$ cat config.mk
export PLATFORM = ihp-sg13g2
export DESIGN_NAME = bch_syndrome_stream
export DESIGN_NICKNAME = d
export VERILOG_FILES = /design/src/rtl/bch_syndrome_stream_pkg.sv /design/src/rtl/bch_syndrome_stream_lane.sv /design/src/rtl/bch_syndrome_stream.sv
export SDC_FILE = /design/constraint.sdc
export NUM_CORES = 1
export LEC_CHECK = 0
export BUFFER_PORTS_ARGS = -buffer_cell sg13g2_buf_1
export CORE_MARGIN = 22
export CORE_UTILIZATION = 51
export DETAILED_ROUTE_END_ITERATION = 10
export GPL_TIMING_DRIVEN = 1
export PLACE_DENSITY_LB_ADDON = 0.3
export SLEW_MARGIN = 30
export SYNTH_ARGS = -nofsm -noshare
export SYNTH_HDL_FRONTEND = slang
export SYNTH_SLANG_ARGS = --single-unit
$ cat constraint.sdc
create_clock -name clk -period 1.4 [get_ports clk]
set_input_delay 0.14 -clock clk [delete_from_list [all_inputs] [get_ports clk]]
set_output_delay 0.14 -clock clk [all_outputs]
set_load 0.02 [all_outputs]
$ cat src/rtl/bch_syndrome_stream_pkg.sv
`default_nettype none
// ============================================================================
// bch_pkg : GF(2^M) constants, types and constant-multiply helpers
// Rev 1.0
// ============================================================================
package bch_pkg;

    localparam int M = 4;
    localparam logic [M:0] PRIM_POLY = 5'b1_0011;   // x^4 + x + 1

    typedef logic [M-1:0] gf_t;

    typedef enum logic [0:0] {
        ACCUM = 1'b0,
        HOLD  = 1'b1
    } state_t;

    function automatic gf_t mul_alpha(gf_t x);
        return {x[M-2:0], 1'b0} ^ (x[M-1] ? PRIM_POLY[M-1:0] : gf_t'(0));
    endfunction

    function automatic gf_t alpha_pow(int e);
        gf_t v = gf_t'(1);
        int  r = e % ((1 << M) - 1);
        for (int i = 0; i < r; i++) v = mul_alpha(v);
        return v;
    endfunction

    // x * alpha^e as a fixed XOR network: column i of the matrix is alpha^(i+e)
    function automatic gf_t gf_mul_const(gf_t x, int e);
        gf_t r = '0;
        for (int i = 0; i < M; i++) if (x[i]) r ^= alpha_pow(i + e);
        return r;
    endfunction

    function automatic gf_t gf_sq(gf_t x);
        gf_t r = '0;
        for (int i = 0; i < M; i++) if (x[i]) r ^= alpha_pow(2 * i);
        return r;
    endfunction

    function automatic gf_t gf_sq_iter(gf_t x, int k);
        gf_t r = x;
        for (int i = 0; i < k; i++) r = gf_sq(r);
        return r;
    endfunction

endpackage
`default_nettype wire

$ cat src/rtl/bch_syndrome_stream_lane.sv
`default_nettype none
// ============================================================================
// bch_synd_lane : Horner accumulator for syndrome S_J, P coefficients per beat
// Rev 1.0
// ============================================================================
module bch_synd_lane
    import bch_pkg::*;
#(
    parameter int J = 1,
    parameter int P = 5
) (
    input  logic         clk,
    input  logic         rst,
    input  logic         load_i,
    input  logic         first_i,
    input  logic [P-1:0] data_i,
    output logic [M-1:0] acc_d_o
);

    gf_t acc_q;
    gf_t acc_d;
    gf_t w_fold;
    gf_t w_base;

    // First beat of a frame starts from zero so no clearing cycle is needed
    always_comb begin
        w_fold = '0;
        for (int k = 0; k < P; k++) if (data_i[k]) w_fold ^= alpha_pow(J * k);
        w_base = first_i ? '0 : acc_q;
        acc_d  = gf_mul_const(w_base, J * P) ^ w_fold;
    end

    always_ff @(posedge clk or posedge rst) begin
        if (rst) begin
            acc_q <= '0;
        end else if (load_i) begin
            acc_q <= acc_d;
        end
    end

    assign acc_d_o = acc_d;

endmodule
`default_nettype wire

$ cat src/rtl/bch_syndrome_stream.sv
`default_nettype none
// ============================================================================
// bch_syndrome_stream : streaming BCH syndrome generator S1..S2T over GF(2^M)
// Option macro SYND_EVEN_DERIVE_EN: even syndromes derived as squares. Rev 1.0
// ============================================================================
module bch_syndrome_stream #(
    parameter int M = 4,
    parameter int N = 15,
    parameter int T = 2,
    parameter int P = 5
) (
    input  logic             clk,
    input  logic             rst,
    input  logic             clear,
    input  logic             in_valid,
    output logic             in_ready,
    input  logic [P-1:0]     in_data,
    output logic             synd_valid,
    input  logic             synd_ready,
    output logic [2*T*M-1:0] synd,
    output logic             synd_zero
);
    import bch_pkg::*;

    localparam int BEATS = N / P;
    localparam int CNT_W = (BEATS > 1) ? $clog2(BEATS) : 1;
`ifdef SYND_EVEN_DERIVE_EN
    localparam bit EVEN_DERIVE = 1'b1;
`else
    localparam bit EVEN_DERIVE = 1'b0;
`endif

    if (N % P != 0) begin : g_chk_np
        $error("N must be a multiple of P");
    end
    if (N > (1 << M) - 1) begin : g_chk_n
        $error("N exceeds 2^M-1");
    end
    if (M != bch_pkg::M) begin : g_chk_m
        $error("M must match the package field degree");
    end

    state_t           state_q;
    logic [CNT_W-1:0] cnt_q;
    logic             in_ready_q;
    logic             synd_valid_q;
    logic             synd_zero_q;
    logic [2*T-1:0]   w_nz;
    logic             w_accept;
    logic             w_first;
    logic             w_last;

    assign w_accept = (state_q == ACCUM) && in_valid && in_ready_q && !clear;
    assign w_first  = (cnt_q == '0);
    assign w_last   = w_accept && (cnt_q == CNT_W'(BEATS - 1));

    for (genvar j = 1; j <= 2 * T; j++) begin : g_lane
        if (EVEN_DERIVE && (j % 2 == 0)) begin : g_derive
            // S_(o*2^k) = S_o squared k times, o odd
            localparam int K    = $clog2(j & -j);
            localparam int BASE = j >> K;
            assign synd[j*M-1 -: M] = gf_sq_iter(g_lane[BASE].g_acc.synd_q, K);
            assign w_nz[j-1]        = 1'b0;
        end else begin : g_acc
            gf_t w_nxt;
            gf_t synd_q;

            bch_synd_lane #(.J(j), .P(P)) u_lane (
                .clk     (clk),
                .rst     (rst),
                .load_i  (w_accept),
                .first_i (w_first),
                .data_i  (in_data),
                .acc_d_o (w_nxt)
            );

            always_ff @(posedge clk or posedge rst) begin
                if (rst) begin
                    synd_q <= '0;
                end else if (w_last) begin
                    synd_q <= w_nxt;
                end
            end

            assign synd[j*M-1 -: M] = synd_q;
            assign w_nz[j-1]        = |w_nxt;
        end
    end

    always_ff @(posedge clk or posedge rst) begin
        if (rst) begin
            state_q      <= ACCUM;
            cnt_q        <= '0;
            in_ready_q   <= 1'b0;
            synd_valid_q <= 1'b0;
            synd_zero_q  <= 1'b0;
        end else begin
            case (state_q)
                ACCUM: begin
                    in_ready_q <= 1'b1;
                    if (clear) begin
                        cnt_q <= '0;
                    end else if (w_last) begin
                        cnt_q        <= '0;
                        state_q      <= HOLD;
                        in_ready_q   <= 1'b0;
                        synd_valid_q <= 1'b1;
                        synd_zero_q  <= ~|w_nz;
                    end else if (w_accept) begin
                        cnt_q <= cnt_q + 1'b1;
                    end
                end
                HOLD: begin
                    if (clear || synd_ready) begin
                        state_q      <= ACCUM;
                        in_ready_q   <= 1'b1;
                        synd_valid_q <= 1'b0;
                    end
                end
                default: state_q <= ACCUM;
            endcase
        end
    end

    assign in_ready   = in_ready_q;
    assign synd_valid = synd_valid_q;
    assign synd_zero  = synd_zero_q;

endmodule
`default_nettype wire

# Word level (Yosys, flattened, before mapping)
# Cells that the tools add are included.
[op_classes]
reduce_logical = 13
eq_ne = 4
bitwise_logic = 34
n_addsub = 1
n_mux = 52
[ops]
columns = ["operator", "count"]
rows = [
  ["$mux W4", 19],
  ["$mux W3", 10],
  ["$mux W2", 9],
  ["$reduce_or A16 Y1", 1],
  ["$xor A4 B4 Y4", 4],
  ["$not A2 Y2", 7],
  ["$mux W1", 11],
  ["$not A1 Y2", 5],
  ["$not A3 Y3", 3],
  ["$not A1 Y1 const A", 8],
  ["$not A4 Y4", 2],
  ["$pmux W1 S2", 3],
  ["$reduce_and A3 Y1", 2],
  ["$logic_and A1 B1 Y1", 4],
  ["$ne A2 B2 Y1 const B", 2],
  ["$not A3 Y4", 1],
  ["$not A1 Y1", 3],
  ["$not A2 Y3", 1],
  ["$reduce_bool A3 Y1", 1],
  ["$add A2 B1 Y2 const B", 1],
  ["$eq A2 B2 Y1 const B", 1],
  ["$logic_not A1 Y1", 2],
  ["$logic_not A2 Y1", 1],
  ["$ne A2 B1 Y1 const B", 1],
  ["other kinds (2)", 2],
]
[word_totals]
out_inout_bits = 19
regBits = 38
elab_cells = 117
inputBits = 10

# Longest topological paths before layout
# Gate-level depths: netlist of the first run.
[depth]
ltp_word = 12
ltp_mapped = 8
depth_no_buf = 7

# Hierarchy
# Synthesis of the first run repeated with hierarchy kept, for this count alone.
[unflattened]
cells_unflattened = 189
hier_area_um2 = 3799.3
[by_module_without_submodules]
columns = ["mod", "area_each_um2", "n_inst", "cells_each", "seq_area_each_um2"]
rows = [
  ["bch_syndrome_stream", 1656.5, 1, 67, 1077.8],
  ["bch_synd_lane at g_lane[2].g_acc.u_lane", 667.7, 1, 42, 196.0],
  ["bch_synd_lane at g_lane[4].g_acc.u_lane", 518.9, 1, 28, 196.0],
  ["bch_synd_lane at g_lane[3].g_acc.u_lane", 479.0, 1, 27, 196.0],
  ["bch_synd_lane at g_lane[1].g_acc.u_lane", 477.2, 1, 25, 196.0],
]

# Worst setup path before layout of the first run
# OpenSTA, ideal clock, no wires.
[synth_path]
kind = "reg2reg"
from = "reg in_ready_q, in the netlist in_ready"
to = "reg synd_zero_q, in the netlist synd_zero"
slack_ns = 0.128
path_buffers = 1
t_arrival_ns = 1.145
period_less_slack_ns = 1.272
path_stages_with_launch = 9
t_required_ns = 1.273
setup_ns = 0.127
path_cell_list = "dfrbpq_1 > nand2_1 > nor3_2 > nand3_1 > buf_2 > nor3_1 > nand4_1 > or4_1 > o21ai_1"
[synth_via]
elab_chain_len = 4
[synth_rtl]
columns = ["item", "line", "source"]
rows = [
  ["start: declaration", "bch_syndrome_stream.sv:45", "logic in_ready_q;"],
  ["start signal: assignment", "bch_syndrome_stream.sv:94", "in_ready_q <= 1'b0;"],
  ["start signal: assignment", "bch_syndrome_stream.sv:100", "in_ready_q <= 1'b1;"],
  ["start signal: assignment", "bch_syndrome_stream.sv:106", "in_ready_q <= 1'b0;"],
  ["$logic_and A1 B1 Y1 (2 in series)", "bch_syndrome_stream.sv:53", "assign w_accept = (state_q == ACCUM) && in_valid && in_ready_q && !clear;"],
  ["$logic_and A1 B1 Y1", "bch_syndrome_stream.sv:55", "assign w_last = w_accept && (cnt_q == CNT_W'(BEATS - 1));"],
  ["$reduce_and A3 Y1 (no line)", "n/a", ""],
  ["end signal: assignment", "bch_syndrome_stream.sv:108", "synd_zero_q <= ~|w_nz;"],
  ["end: declaration", "bch_syndrome_stream.sv:47", "logic synd_zero_q;"],
]
# Every way passes these cells.
# A chain may end at the register's enable or synchronous reset.

# Final worst setup path of the first run
[layout_path]
from = "reg cnt_q[1]"
to = "reg synd_zero_q, in the netlist synd_zero"
[layout_via]
elab_chain_len = 12
elab_cells_between_ends = 39
classes_between = "1 x eq/ne; 20 x mux; 13 x bitwise; 5 x reduce/logical"
[layout_rtl]
columns = ["item", "line", "source"]
rows = [
  ["start: declaration", "bch_syndrome_stream.sv:44", "logic [CNT_W-1:0] cnt_q;"],
  ["start signal: assignment", "bch_syndrome_stream.sv:110", "cnt_q <= cnt_q + 1'b1;"],
  ["$logic_not A2 Y1", "bch_syndrome_stream.sv:54", "assign w_first = (cnt_q == '0);"],
  ["$mux W4", "bch_syndrome_stream_lane.sv:29", "w_base = first_i ? '0 : acc_q;"],
  ["$mux W3", "bch_syndrome_stream_pkg.sv:32", "for (int i = 0; i < M; i++) if (x[i]) r ^= alpha_pow(i + e);"],
  ["$not A2 Y3 (no line)", "n/a", ""],
  ["$mux W4", "bch_syndrome_stream_pkg.sv:32", ""],
  ["$not A4 Y4 (no line)", "n/a", ""],
  ["$mux W4", "bch_syndrome_stream_pkg.sv:32", ""],
  ["$not A3 Y3 (no line)", "n/a", ""],
  ["$mux W4", "bch_syndrome_stream_pkg.sv:32", ""],
  ["$xor A4 B4 Y4", "bch_syndrome_stream_lane.sv:30", "acc_d = gf_mul_const(w_base, J * P) ^ w_fold;"],
  ["$reduce_or A16 Y1", "bch_syndrome_stream.sv:108", ""],
  ["$logic_not A1 Y1", "bch_syndrome_stream.sv:108", ""],
]
# Several ways; a longest one is shown, not always the timed one.

==> results of run 1 <==
-- power breakdown --
group | switching, µW | total [µW] | internal (µW)
clock network | 251 | 491 | 240
registers | 188 | 2160 | 1970
logic | 642 | 1140 | 495
total | 1080 | 3790 | 2710
-- layout by cell type (no fill, tap or decap), drive strengths merged --
cell | Yosys | final
o21ai | 35 | 35
nor4 | 4 | 4
nand3 | 10 | 10
dfrbpq | 38 | 38
buf | 15 | 72
or3 | 3 | 3
a221oi | 1 | 1
a21oi | 8 | 8
xnor2 | 34 | 34
nor3 | 3 | 3
nand3b | 1 | 1
a22oi | 2 | 2
inv | 7 | 9
a21o | 3 | 3
mux2 | 9 | 9
xor2 | 10 | 10
nor2 | 18 | 18
nand4 | 2 | 2
nand2b | 3 | 3
and2 | 1 | 1
or2 | 1 | 1
nand2 | 35 | 35
or4 | 1 | 1
-- layer usage --
metal   vias to the layer above  share of wire, %  GRT usage (%)
Metal1                      966                 -              -
Metal4                        0              0.74              0
Metal2                      775                51          12.57
Metal3                        9                48          9.521
Metal5                        -                 0              0
-- what timing repair did --
action,in CTS,in global routing
setup endpoints to repair,0,2
resized for setup,0,3
hold buffers,0,0
setup buffers,0,1
-- path summary, 6_finish.rpt --
kind | slack [ns] | to | cells past startpoint | from
worst min-delay path | 0.15 | state_q | 4 | synd_ready
worst max-delay path | 0.09 | synd_zero | 7 | cnt_q[1]
max in group asynchronous | 0.80 | g_lane[4].g_acc.synd_q[1] | 4 | rst
worst min register to register | 0.28 | g_lane[1].g_acc.synd_q[2] | 2 | g_lane[1].g_acc.synd_q[2]
min in group asynchronous | 0.23 | cnt_q[1] | 2 | rst
worst max register to register | 0.09 | synd_zero | 7 | cnt_q[1]
-- stage by stage --
| step | cells | power, µW | cell area, µm² | hold slack, ns | setup WS, ns |
|---|---|---|---|---|---|
| floorplan | 244 | 2998 | 4048 | 0.2709 | 0.1277 |
| global placement | 291 | 3296 | 4340 | 0.2690 | 0.06755 |
| detailed placement | 291 | 3319 | 4340 | 0.2742 | 0.01509 |
| CTS | 302 | 3815 | 4482 | 0.1406 | 0.07824 |
| global route | 303 | 4006 | 4507 | 0.1481 | 0.006913 |
| finish | 303 | 3788 | 4507 | 0.1471 | 0.09211 |
-- state kept, by name (all words and copies together), names as in the netlist --
| register | flops |
|---|---|
| state_q | 1 |
| synd_zero | 1 |
| cnt_q | 2 |
| synd_valid | 1 |
| g_lane.g_acc.u_lane.acc_q | 16 |
| in_ready | 1 |
| g_lane.g_acc.synd_q | 16 |
-- tightest hold or removal path, cell delays in order --
cell and delay (ns):
buf_1 0.05, nor2_1 0.04, nand2_1 0.06, nand2_1 0.05
-- layout make-up --
type | instances | area [µm²]
clock inverters | 2 | 10.89
clock buffers | 9 | 130.6
fillers | 431 | 3213
repair buffers | 63 | 471.7
multi-input cells | 184 | 1992
flip-flops and latches | 38 | 1862
inverters | 7 | 39.92
-- cells by family (layout without fill, tap and decap cells) --
family	count (synthesis)	count (layout)	synth area share, %
AOI/OAI and AO/OA	49	49	11.47
and+or+nand+nor	82	82	17.66
buffers and inverters	22	81	5.065
muxes	9	9	4.034
DFF	38	38	45.99
xor gates and xnor gates	44	44	15.78
==> results.tsv, run 1 <==
stage	metric	value	unit
status	outcome	complete, no violations	
die	die area	17710	µm²
synthesis	most frequent cell after synthesis	dfrbpq_1	
route	Routed WL per cell	22.34	µm
clocking	CTS tree	done	
finish	final core occ	58.38	%
synthesis	post-synthesis average cell area	16.59	µm²
die	core area	7720	µm²
synthesis	Seq/Total Area, Yosys	45.99	%
worst_setup_path	Startpoint Class	register	
synthesis	Yosys top cell by area	dfrbpq_1	
worst_setup_path	CP endpoint kind	register	
finish	antenna cells	0	
clocking	Clock Path Buffers	2	
route	WL final	6.769	mm
worst_setup_path	largest delay contributor family on the critical path	simple AND/OR/NAND/NOR gates	
clocking	# clock sinks	38	
die	Die Y	133.1	µm
timing	final worst-path cycle share	93.42	%
clocking	Reg clk slew, reported paths	0.04	ns
synthesis	Synth Instances	244	
job	Max-Cap Viols	0	
route	Routed Antenna Nets	0	
die	Rows	23	
timing	unrepaired setup endpoints after global routing	false	
die	Initial Utilization	52.43	%
global_routing	largest net degree at the start of global routing	9	
timing	final setup fails	0	
timing	final worst path period need	1.308	ns
worst_setup_path	CP Class	register to register	
finish	area delta synth->final	11.34	%
worst_setup_path	Critical Path RT	1.50	ns
worst_setup_path	CP Max Fanout	5	
global_routing	vias in the first global route	1835	
power	leakage	0.2208	µW
synthesis	Ys Warns	1	
clocking	H-tree Lvls	3	
route	DR iter-0 viols	83	
clocking	Clk Latency, worst-skew pair	0.23	ns
global_routing	first-pass GRT wire length	10.74	mm
worst_setup_path	critical path's slowest cell	dfrbpq_1	
power	Max IR drop VDD	0.006391	V
synthesis	Netlist cell types	31	
timing	Final Hold Viols	0	
synthesis	syn_nets	254	
timing	max_slew headroom	91.57	%
route	DRT Pass-1 Iters	4	
global_routing	Overflow after GRT	0	
timing	worst slew pin tran	0.2114	ns
timing	setup_tns	0	ns
route	Metal4 routed WL	50	µm
die	number of tapcells	0	
synthesis	Synth top area share	45.99	%
placement	Post-DP HPWL	5.340	mm
synthesis	Post-Syn Area	4048	µm²
synthesis	FF+latch count, synth	38	
die	IO Pins	29	
route	drt drc	0	
route	Metal2 wire length	3.481	mm
clocking	CTS root buf	buf_4	
timing	Peak Freq	764.6	MHz
placement	Port Buffer Count	28	
synthesis	Area contributors post-synth	dfrbpq_1, xnor2_1, o21ai_1	
min_path	min-delay worst type	input port to register	
route	via count	1750	
global_routing	total track usage	5.438	%
timing	clk_skew	0.005973	ns
placement	final RePlAce weighted congestion	0.4991	
worst_setup_path	worst path cell trace	or2_1 > nand2_2 > xnor2_1 > nor4_2 > nand4_1 > or4_1 > o21ai_1	
power	pwr dens	840.5	nW/µm²
global_routing	initial antenna violation count	0	
route	average vias per placed instance	5.776	
timing	pins over their fanout limit	0	
worst_setup_path	slowest cell delay on critical path	0.24	ns
worst_setup_path	crit path DAT	1.41	ns
finish	share of layout cells above drive strength 1	6.931	%
worst_setup_path	Buf/Inv on CP	0	
synthesis	Synth top cells by count	dfrbpq_1, o21ai_1, nand2_1, xnor2_1, nor2_1	
route	wire length on Metal3	3.237	mm
clocking	TritonCTS Buffers	9	
finish	nets	313	
synthesis	ys flop type	dfrbpq_1	
die	Die X-Extent	133.1	µm
timing	Max Slew Vio Count	0	
(Power assumes the default switching activity.)
==> run 2: changes to the inputs <==
Settings changed: PLACE_DENSITY_LB_ADDON 0.3 to 0.12.
==> results.tsv, run 2 (synthesis gave the netlist of run 1 again) <==
stage	metric	value	unit	change
die	Rows	23		unchanged
global_routing	Overflow after GRT	0		unchanged
power	Max IR drop VDD	0.006334	V	-0.89%
route	DR iter-0 viols	63		-24%
clocking	TritonCTS Buffers	9		unchanged
finish	antenna cells	0		unchanged
clocking	Clk Latency, worst-skew pair	0.23	ns	about the same
die	core area	7720	µm²	unchanged
finish	fill count	450		+4.4%
worst_setup_path	reg2reg end	synd_zero		
die	Die X-Extent	133.1	µm	unchanged
route	Routed Antenna Nets	0		unchanged
power	combinational power share	30.4	%	+0.4 points
timing	worst slew pin tran	0.2360	ns	+0.02461 ns
timing	clk_skew	0.006610	ns	+0.0006362 ns
power	leakage	0.2166	µW	-1.9%
route	Metal4 routed WL	116	µm	+130%
route	Routed WL per cell	23.00	µm	+3.0%
status	outcome	complete, no violations		
finish	register area	1867	µm²	+0.29%
clocking	CTS root buf	buf_4		
die	number of tapcells	0		unchanged
timing	final worst-path cycle share	92.42	%	-1.0 points
global_routing	total track usage	5.655	%	+0.22 points
power	Seq pwr share	56.9	%	about the same
placement	Port Buffer Count	28		unchanged
route	drt drc	0		unchanged
timing	final worst path period need	1.294	ns	-0.01403 ns
min_path	Min-Delay Path Depth	4		unchanged
power	sw frac	28.60	%	+0.052 points
timing	pins over their fanout limit	0		unchanged
timing	max_slew headroom	90.59	%	-0.98 points
route	wire length on Metal3	3.341	mm	+3.2%
worst_setup_path	CP endpoint kind	register		
clocking	Clock Path Buffers	2		unchanged
die	die area	17710	µm²	unchanged
global_routing	first-pass GRT wire length	11.11	mm	+3.5%
worst_setup_path	CP Max Fanout	3		-2
finish	commonest non-fill, non-tap cell in the layout	buf_1		
finish	nets	310		-0.96%
global_routing	vias in the first global route	1847		+0.65%
worst_setup_path	worst path cell trace	xor2_1 > nand2_2 > xnor2_1 > nor4_2 > nand4_1 > or4_1 > o21ai_1		
worst_setup_path	Buf/Inv on CP	0		unchanged
worst_setup_path	cells on worst reg2reg path	7		unchanged
finish	share of layout cells above drive strength 1	7.000	%	+0.069 points
worst_setup_path	Critical Path RT	1.50	ns	about the same
job	Max-Cap Viols	0		unchanged
global_routing	largest net degree at the start of global routing	9		unchanged
timing	Hold Slack	0.1415	ns	-0.005629 ns
worst_setup_path	reg-to-reg slack, setup	0.11	ns	about the same
placement	final RePlAce weighted congestion	0.4927		-1.3%
global_routing	initial antenna violation count	0		unchanged
finish	area delta synth->final	10.80	%	
finish	Largest regs	g_lane.g_acc.synd_q: 16 flops, g_lane.g_acc.u_lane.acc_q: 16 flops, cnt_q: 2 flops		
clocking	CTS tree	done		
clocking	# clock sinks	38		unchanged
timing	Max Slew Vio Count	0		unchanged
worst_setup_path	slowest cell delay on critical path	0.22	ns	-0.02 ns
timing	Final Hold Viols	0		unchanged
worst_setup_path	Startpoint Class	register		
route	average vias per placed instance	5.893		+2.0%
timing	Peak Freq	772.9	MHz	+1.1%
power	Switch Pwr	1088	µW	+0.63%
route	DRT Pass-1 Iters	4		unchanged
power	clock power share	12.7	%	-0.3 points
die	Initial Utilization	52.43	%	unchanged
power	P_int	2716	µW	+0.38%
worst_setup_path	crit path DAT	1.39	ns	-0.02 ns
clocking	H-tree Lvls	3		unchanged
route	WL final	6.900	mm	+1.9%
finish	Multi-input gate area	1992	µm²	unchanged
finish	most frequent cells in the layout	buf_1, o21ai_1, dfrbpq_1		
power	pwr dens	848.3	nW/µm²	+0.94%
worst_setup_path	CP Class	register to register		
die	Die Y	133.1	µm	unchanged
worst_setup_path	Worst R2R Start	g_lane[1].g_acc.u_lane.acc_q[1]		
timing	setup_tns	0	ns	unchanged
timing	final setup fails	0		unchanged
placement	Post-DP HPWL	5.339	mm	about the same
min_path	Hold Path Sink	state_q		
timing	unrepaired setup endpoints after global routing	false		
worst_setup_path	largest delay contributor family on the critical path	simple AND/OR/NAND/NOR gates		
route	Metal2 wire length	3.438	mm	-1.2%
clocking	Reg clk slew, reported paths	0.04	ns	about the same
die	IO Pins	29		unchanged
min_path	min-delay worst type	input port to register		
route	via count	1768		+1.0%
min_path	min-delay src	synd_ready		
worst_setup_path	critical path's slowest cell	dfrbpq_1		
==> run 2: through the flow <==
| step | area, µm² | cells | setup WS (ns) | power, µW | util, % |
|---|---|---|---|---|---|
| after floorplan | 4048 | 244 | 0.1277 | 2998 | - |
| after global placement | 4313 | 287 | 0.09410 | 3311 | 55.86 |
| after detailed placement | 4313 | 287 | 0.04055 | 3322 | 55.86 |
| after CTS | 4454 | 298 | 0.06535 | 3817 | 57.70 |
| after global routing | 4485 | 300 | 0.004232 | 4033 | 58.10 |
| final | 4485 | 300 | 0.1061 | 3805 | 58.10 |
==> run 2: worst max-delay path by stage <==
stage,startpoint,end,slack [ns],cells after the start
floorplan,in_ready,synd_zero,0.13,8
global placement,in_data[3],synd_zero,0.09,8
detailed placement,in_data[4],synd_zero,0.04,7
CTS,g_lane[1].g_acc.u_lane.acc_q[2],synd_zero,0.07,7
global route,g_lane[1].g_acc.u_lane.acc_q[1],synd_zero,0.004,7
finish,g_lane[1].g_acc.u_lane.acc_q[1],synd_zero,0.11,7
==> run 2: cell type report <==
type	instances	share of cell area (%)
Clock buffer	9	2.913
Multi-Input combinational cell	184	44.42
Sequential cell	38	41.63
Timing Repair Buffer	60	9.911
Inverter	7	0.8900
Clock inverter	2	0.2427
==> run 2: power by group through the flow <==
stage	clock network (µW)	logic, µW	registers [µW]
3_3_place_gp	0	1130	2180
5_1_grt	545	1290	2200
6_report	485	1160	2160
2_1_floorplan	0	752	2250
4_1_cts	504	1150	2170
3_5_place_dp	0	1140	2180
==> run 2: worst min-delay path, cell delays in order <==
cell	delay (ns)
buf_1	0.05
nor2_1	0.04
nand2_1	0.05
nand2_1	0.05
==> run 2: repair_timing <==
item                                    4_1_cts  5_1_grt
endpoints found under the setup margin        0        1
setup buffers                                 0        2
hold buffers                                  0        0
gates resized for setup                       0        4
==> run 2: layer usage <==
metal   global-route usage [%]  part of all wire (%)
Metal5                       0                 0.043
Metal4                       0                   1.7
Metal3                   9.461                    48
Metal2                   13.66                    50
==> run 3: changes to the inputs <==
Settings changed: BUFFER_PORTS_ARGS -buffer_cell sg13g2_buf_1 to not set, DONT_BUFFER_PORTS set to 1.
==> results.tsv, run 3 (synthesis gave the netlist of run 1 again) <==
stage	metric	value	unit	change
worst_setup_path	Startpoint Class	register		
route	Routed Antenna Nets	0		unchanged
worst_setup_path	slowest cell delay on critical path	0.22	ns	about the same
placement	Port Buffer Count	0		-100%
route	drt drc	0		unchanged
finish	most frequent cells in the layout	dfrbpq_1, o21ai_1, nand2_1, xnor2_1, buf_1		
timing	clk_skew	0.006860	ns	+0.0002501 ns
job	Max-Cap Viols	0		unchanged
die	Die X-Extent	133.1	µm	unchanged
worst_setup_path	CP Max Fanout	8		+5
finish	commonest non-fill, non-tap cell in the layout	dfrbpq_1		
route	DRT Pass-1 Iters	4		unchanged
timing	Hold Slack	0.07863	ns	-0.06282 ns
clocking	H-tree Lvls	3		unchanged
finish	Largest regs	g_lane.g_acc.synd_q: 16 flops, g_lane.g_acc.u_lane.acc_q: 16 flops, cnt_q: 2 flops		
worst_setup_path	CP endpoint kind	register		
worst_setup_path	Buf/Inv on CP	2		+2
placement	final RePlAce weighted congestion	0.4976		+0.99%
clocking	CTS tree	done		
worst_setup_path	worst path cell trace	nor2_2 > buf_1 > buf_2 > nor2_1 > xnor2_1 > nand3_1 > or4_1 > o21ai_1		
finish	area delta synth->final	3.676	%	
worst_setup_path	crit path DAT	1.40	ns	about the same
global_routing	total track usage	5.432	%	-0.22 points
timing	final setup fails	0		unchanged
timing	Max Slew Vio Count	0		unchanged
die	Rows	23		unchanged
timing	Peak Freq	769.2	MHz	-0.48%
timing	setup_tns	0	ns	unchanged
timing	worst slew pin tran	0.2418	ns	+0.005845 ns
route	via count	1614		-8.7%
worst_setup_path	CP Class	register to register		
route	DR iter-0 viols	76		+21%
placement	Post-DP HPWL	5.203	mm	-2.5%
die	core area	7720	µm²	unchanged
clocking	Clock Path Buffers	2		unchanged
min_path	min-delay worst type	input port to register		
clocking	post-CTS setup buffers	0		unchanged
clocking	CTS root buf	buf_4		
timing	max_slew headroom	90.36	%	-0.23 points
global_routing	Overflow after GRT	0		unchanged
status	outcome	complete, no violations		
worst_setup_path	largest delay contributor family on the critical path	simple AND/OR/NAND/NOR gates		
global_routing	vias in the first global route	1682		-8.9%
global_routing	initial antenna violation count	0		unchanged
clocking	Clk Latency, worst-skew pair	0.23	ns	about the same
route	WL final	6.596	mm	-4.4%
clocking	# clock sinks	38		unchanged
worst_setup_path	critical path's slowest cell	dfrbpq_1		
timing	Final Hold Viols	0		unchanged
timing	unrepaired setup endpoints after global routing	false		
worst_setup_path	Critical Path RT	1.50	ns	about the same
die	number of tapcells	0		unchanged
route	Routed WL per cell	25.08	µm	+9.0%
timing	final worst-path cycle share	92.86	%	+0.44 points
finish	share of layout cells above drive strength 1	6.844	%	-0.16 points
power	leakage	0.2358	µW	+8.9%
die	IO Pins	29		unchanged
die	die area	17710	µm²	unchanged
die	Initial Utilization	52.43	%	unchanged
timing	final worst path period need	1.300	ns	+0.006195 ns
global_routing	largest net degree at the start of global routing	17		+8
global_routing	first-pass GRT wire length	10.53	mm	-5.2%
power	pwr dens	871.6	nW/µm²	+2.7%
clocking	TritonCTS Buffers	9		unchanged
power	Max IR drop VDD	0.005580	V	-12%
finish	antenna cells	0		unchanged
clocking	Reg clk slew, reported paths	0.04	ns	about the same
route	average vias per placed instance	6.137		+4.1%
die	Die Y	133.1	µm	unchanged
finish	nets	273		-12%
timing	pins over their fanout limit	0		unchanged
[run 3: cell types whose count changed in the layout (fill, tap and decap cells not counted), sizes merged]
| cell | before | now |
|---|---|---|
| buf | 69 | 32 |
[run 3: timing repair]
action	4_1_cts	5_1_grt
hold buffers	0	0
endpoints found under the setup margin	0	2
resized for setup	0	2
[run 3: final cells by class]
cell class,count,area [µm²]
Fill cell,448,3524
Clock buffer,9,130.6
Timing Repair Buffer,23,172.4
Clock inverter,2,10.89
Multi-Input combinational cell,184,1981
Inverter,7,39.92
Sequential cell,38,1862
[run 3: per-layer routing]
metal	global-route usage, %	wire length [µm]	vias up
Metal5	0	0	-
Metal4	0	150	0
Metal3	8.839	3079	20
Metal2	13.44	3367	709
Metal1	-	-	885
[run 3: worst paths after layout]
kind                                            startpoint                               to  slack, ns  depth (start not counted)
max                                               cnt_q[0]                        synd_zero        0.1                          8
min                                             synd_ready                          state_q       0.08                          3
max reg2reg                                       cnt_q[0]                        synd_zero        0.1                          8
min reg2reg                g_lane[3].g_acc.u_lane.acc_q[0]  g_lane[3].g_acc.u_lane.acc_q[0]       0.30                          2
max in group asynchronous                              rst        g_lane[3].g_acc.synd_q[0]       0.92                          2
min in group asynchronous                              rst                         cnt_q[1]       0.17                          1
[run 3: tightest hold or removal path, delay by kind of cell]
kind	cells	cell delay [ns]
and+or+nand+nor	3	0.13
[run 3: per-stage QoR]
| stage | util [%] | setup WS [ns] | instances | instance area, µm² | total power, µW |
|---|---|---|---|---|---|
| floorplan | - | 0.1277 | 244 | 4048 | 2998 |
| global placement | 52.48 | 0.02766 | 252 | 4052 | 3199 |
| detailed placement | 52.48 | 0.01633 | 252 | 4052 | 3213 |
| CTS | 54.31 | 0.01867 | 263 | 4193 | 3710 |
| global route | 54.36 | 0.01632 | 263 | 4197 | 3881 |
| finish | 54.36 | 0.09995 | 263 | 4197 | 3658 |
[run 3: power breakdown]
part	switching, µW	total, µW	internal (µW)
combinational	456	875	418
clock	245	484	240
sequential	324	2300	1970
total	1030	3660	2630
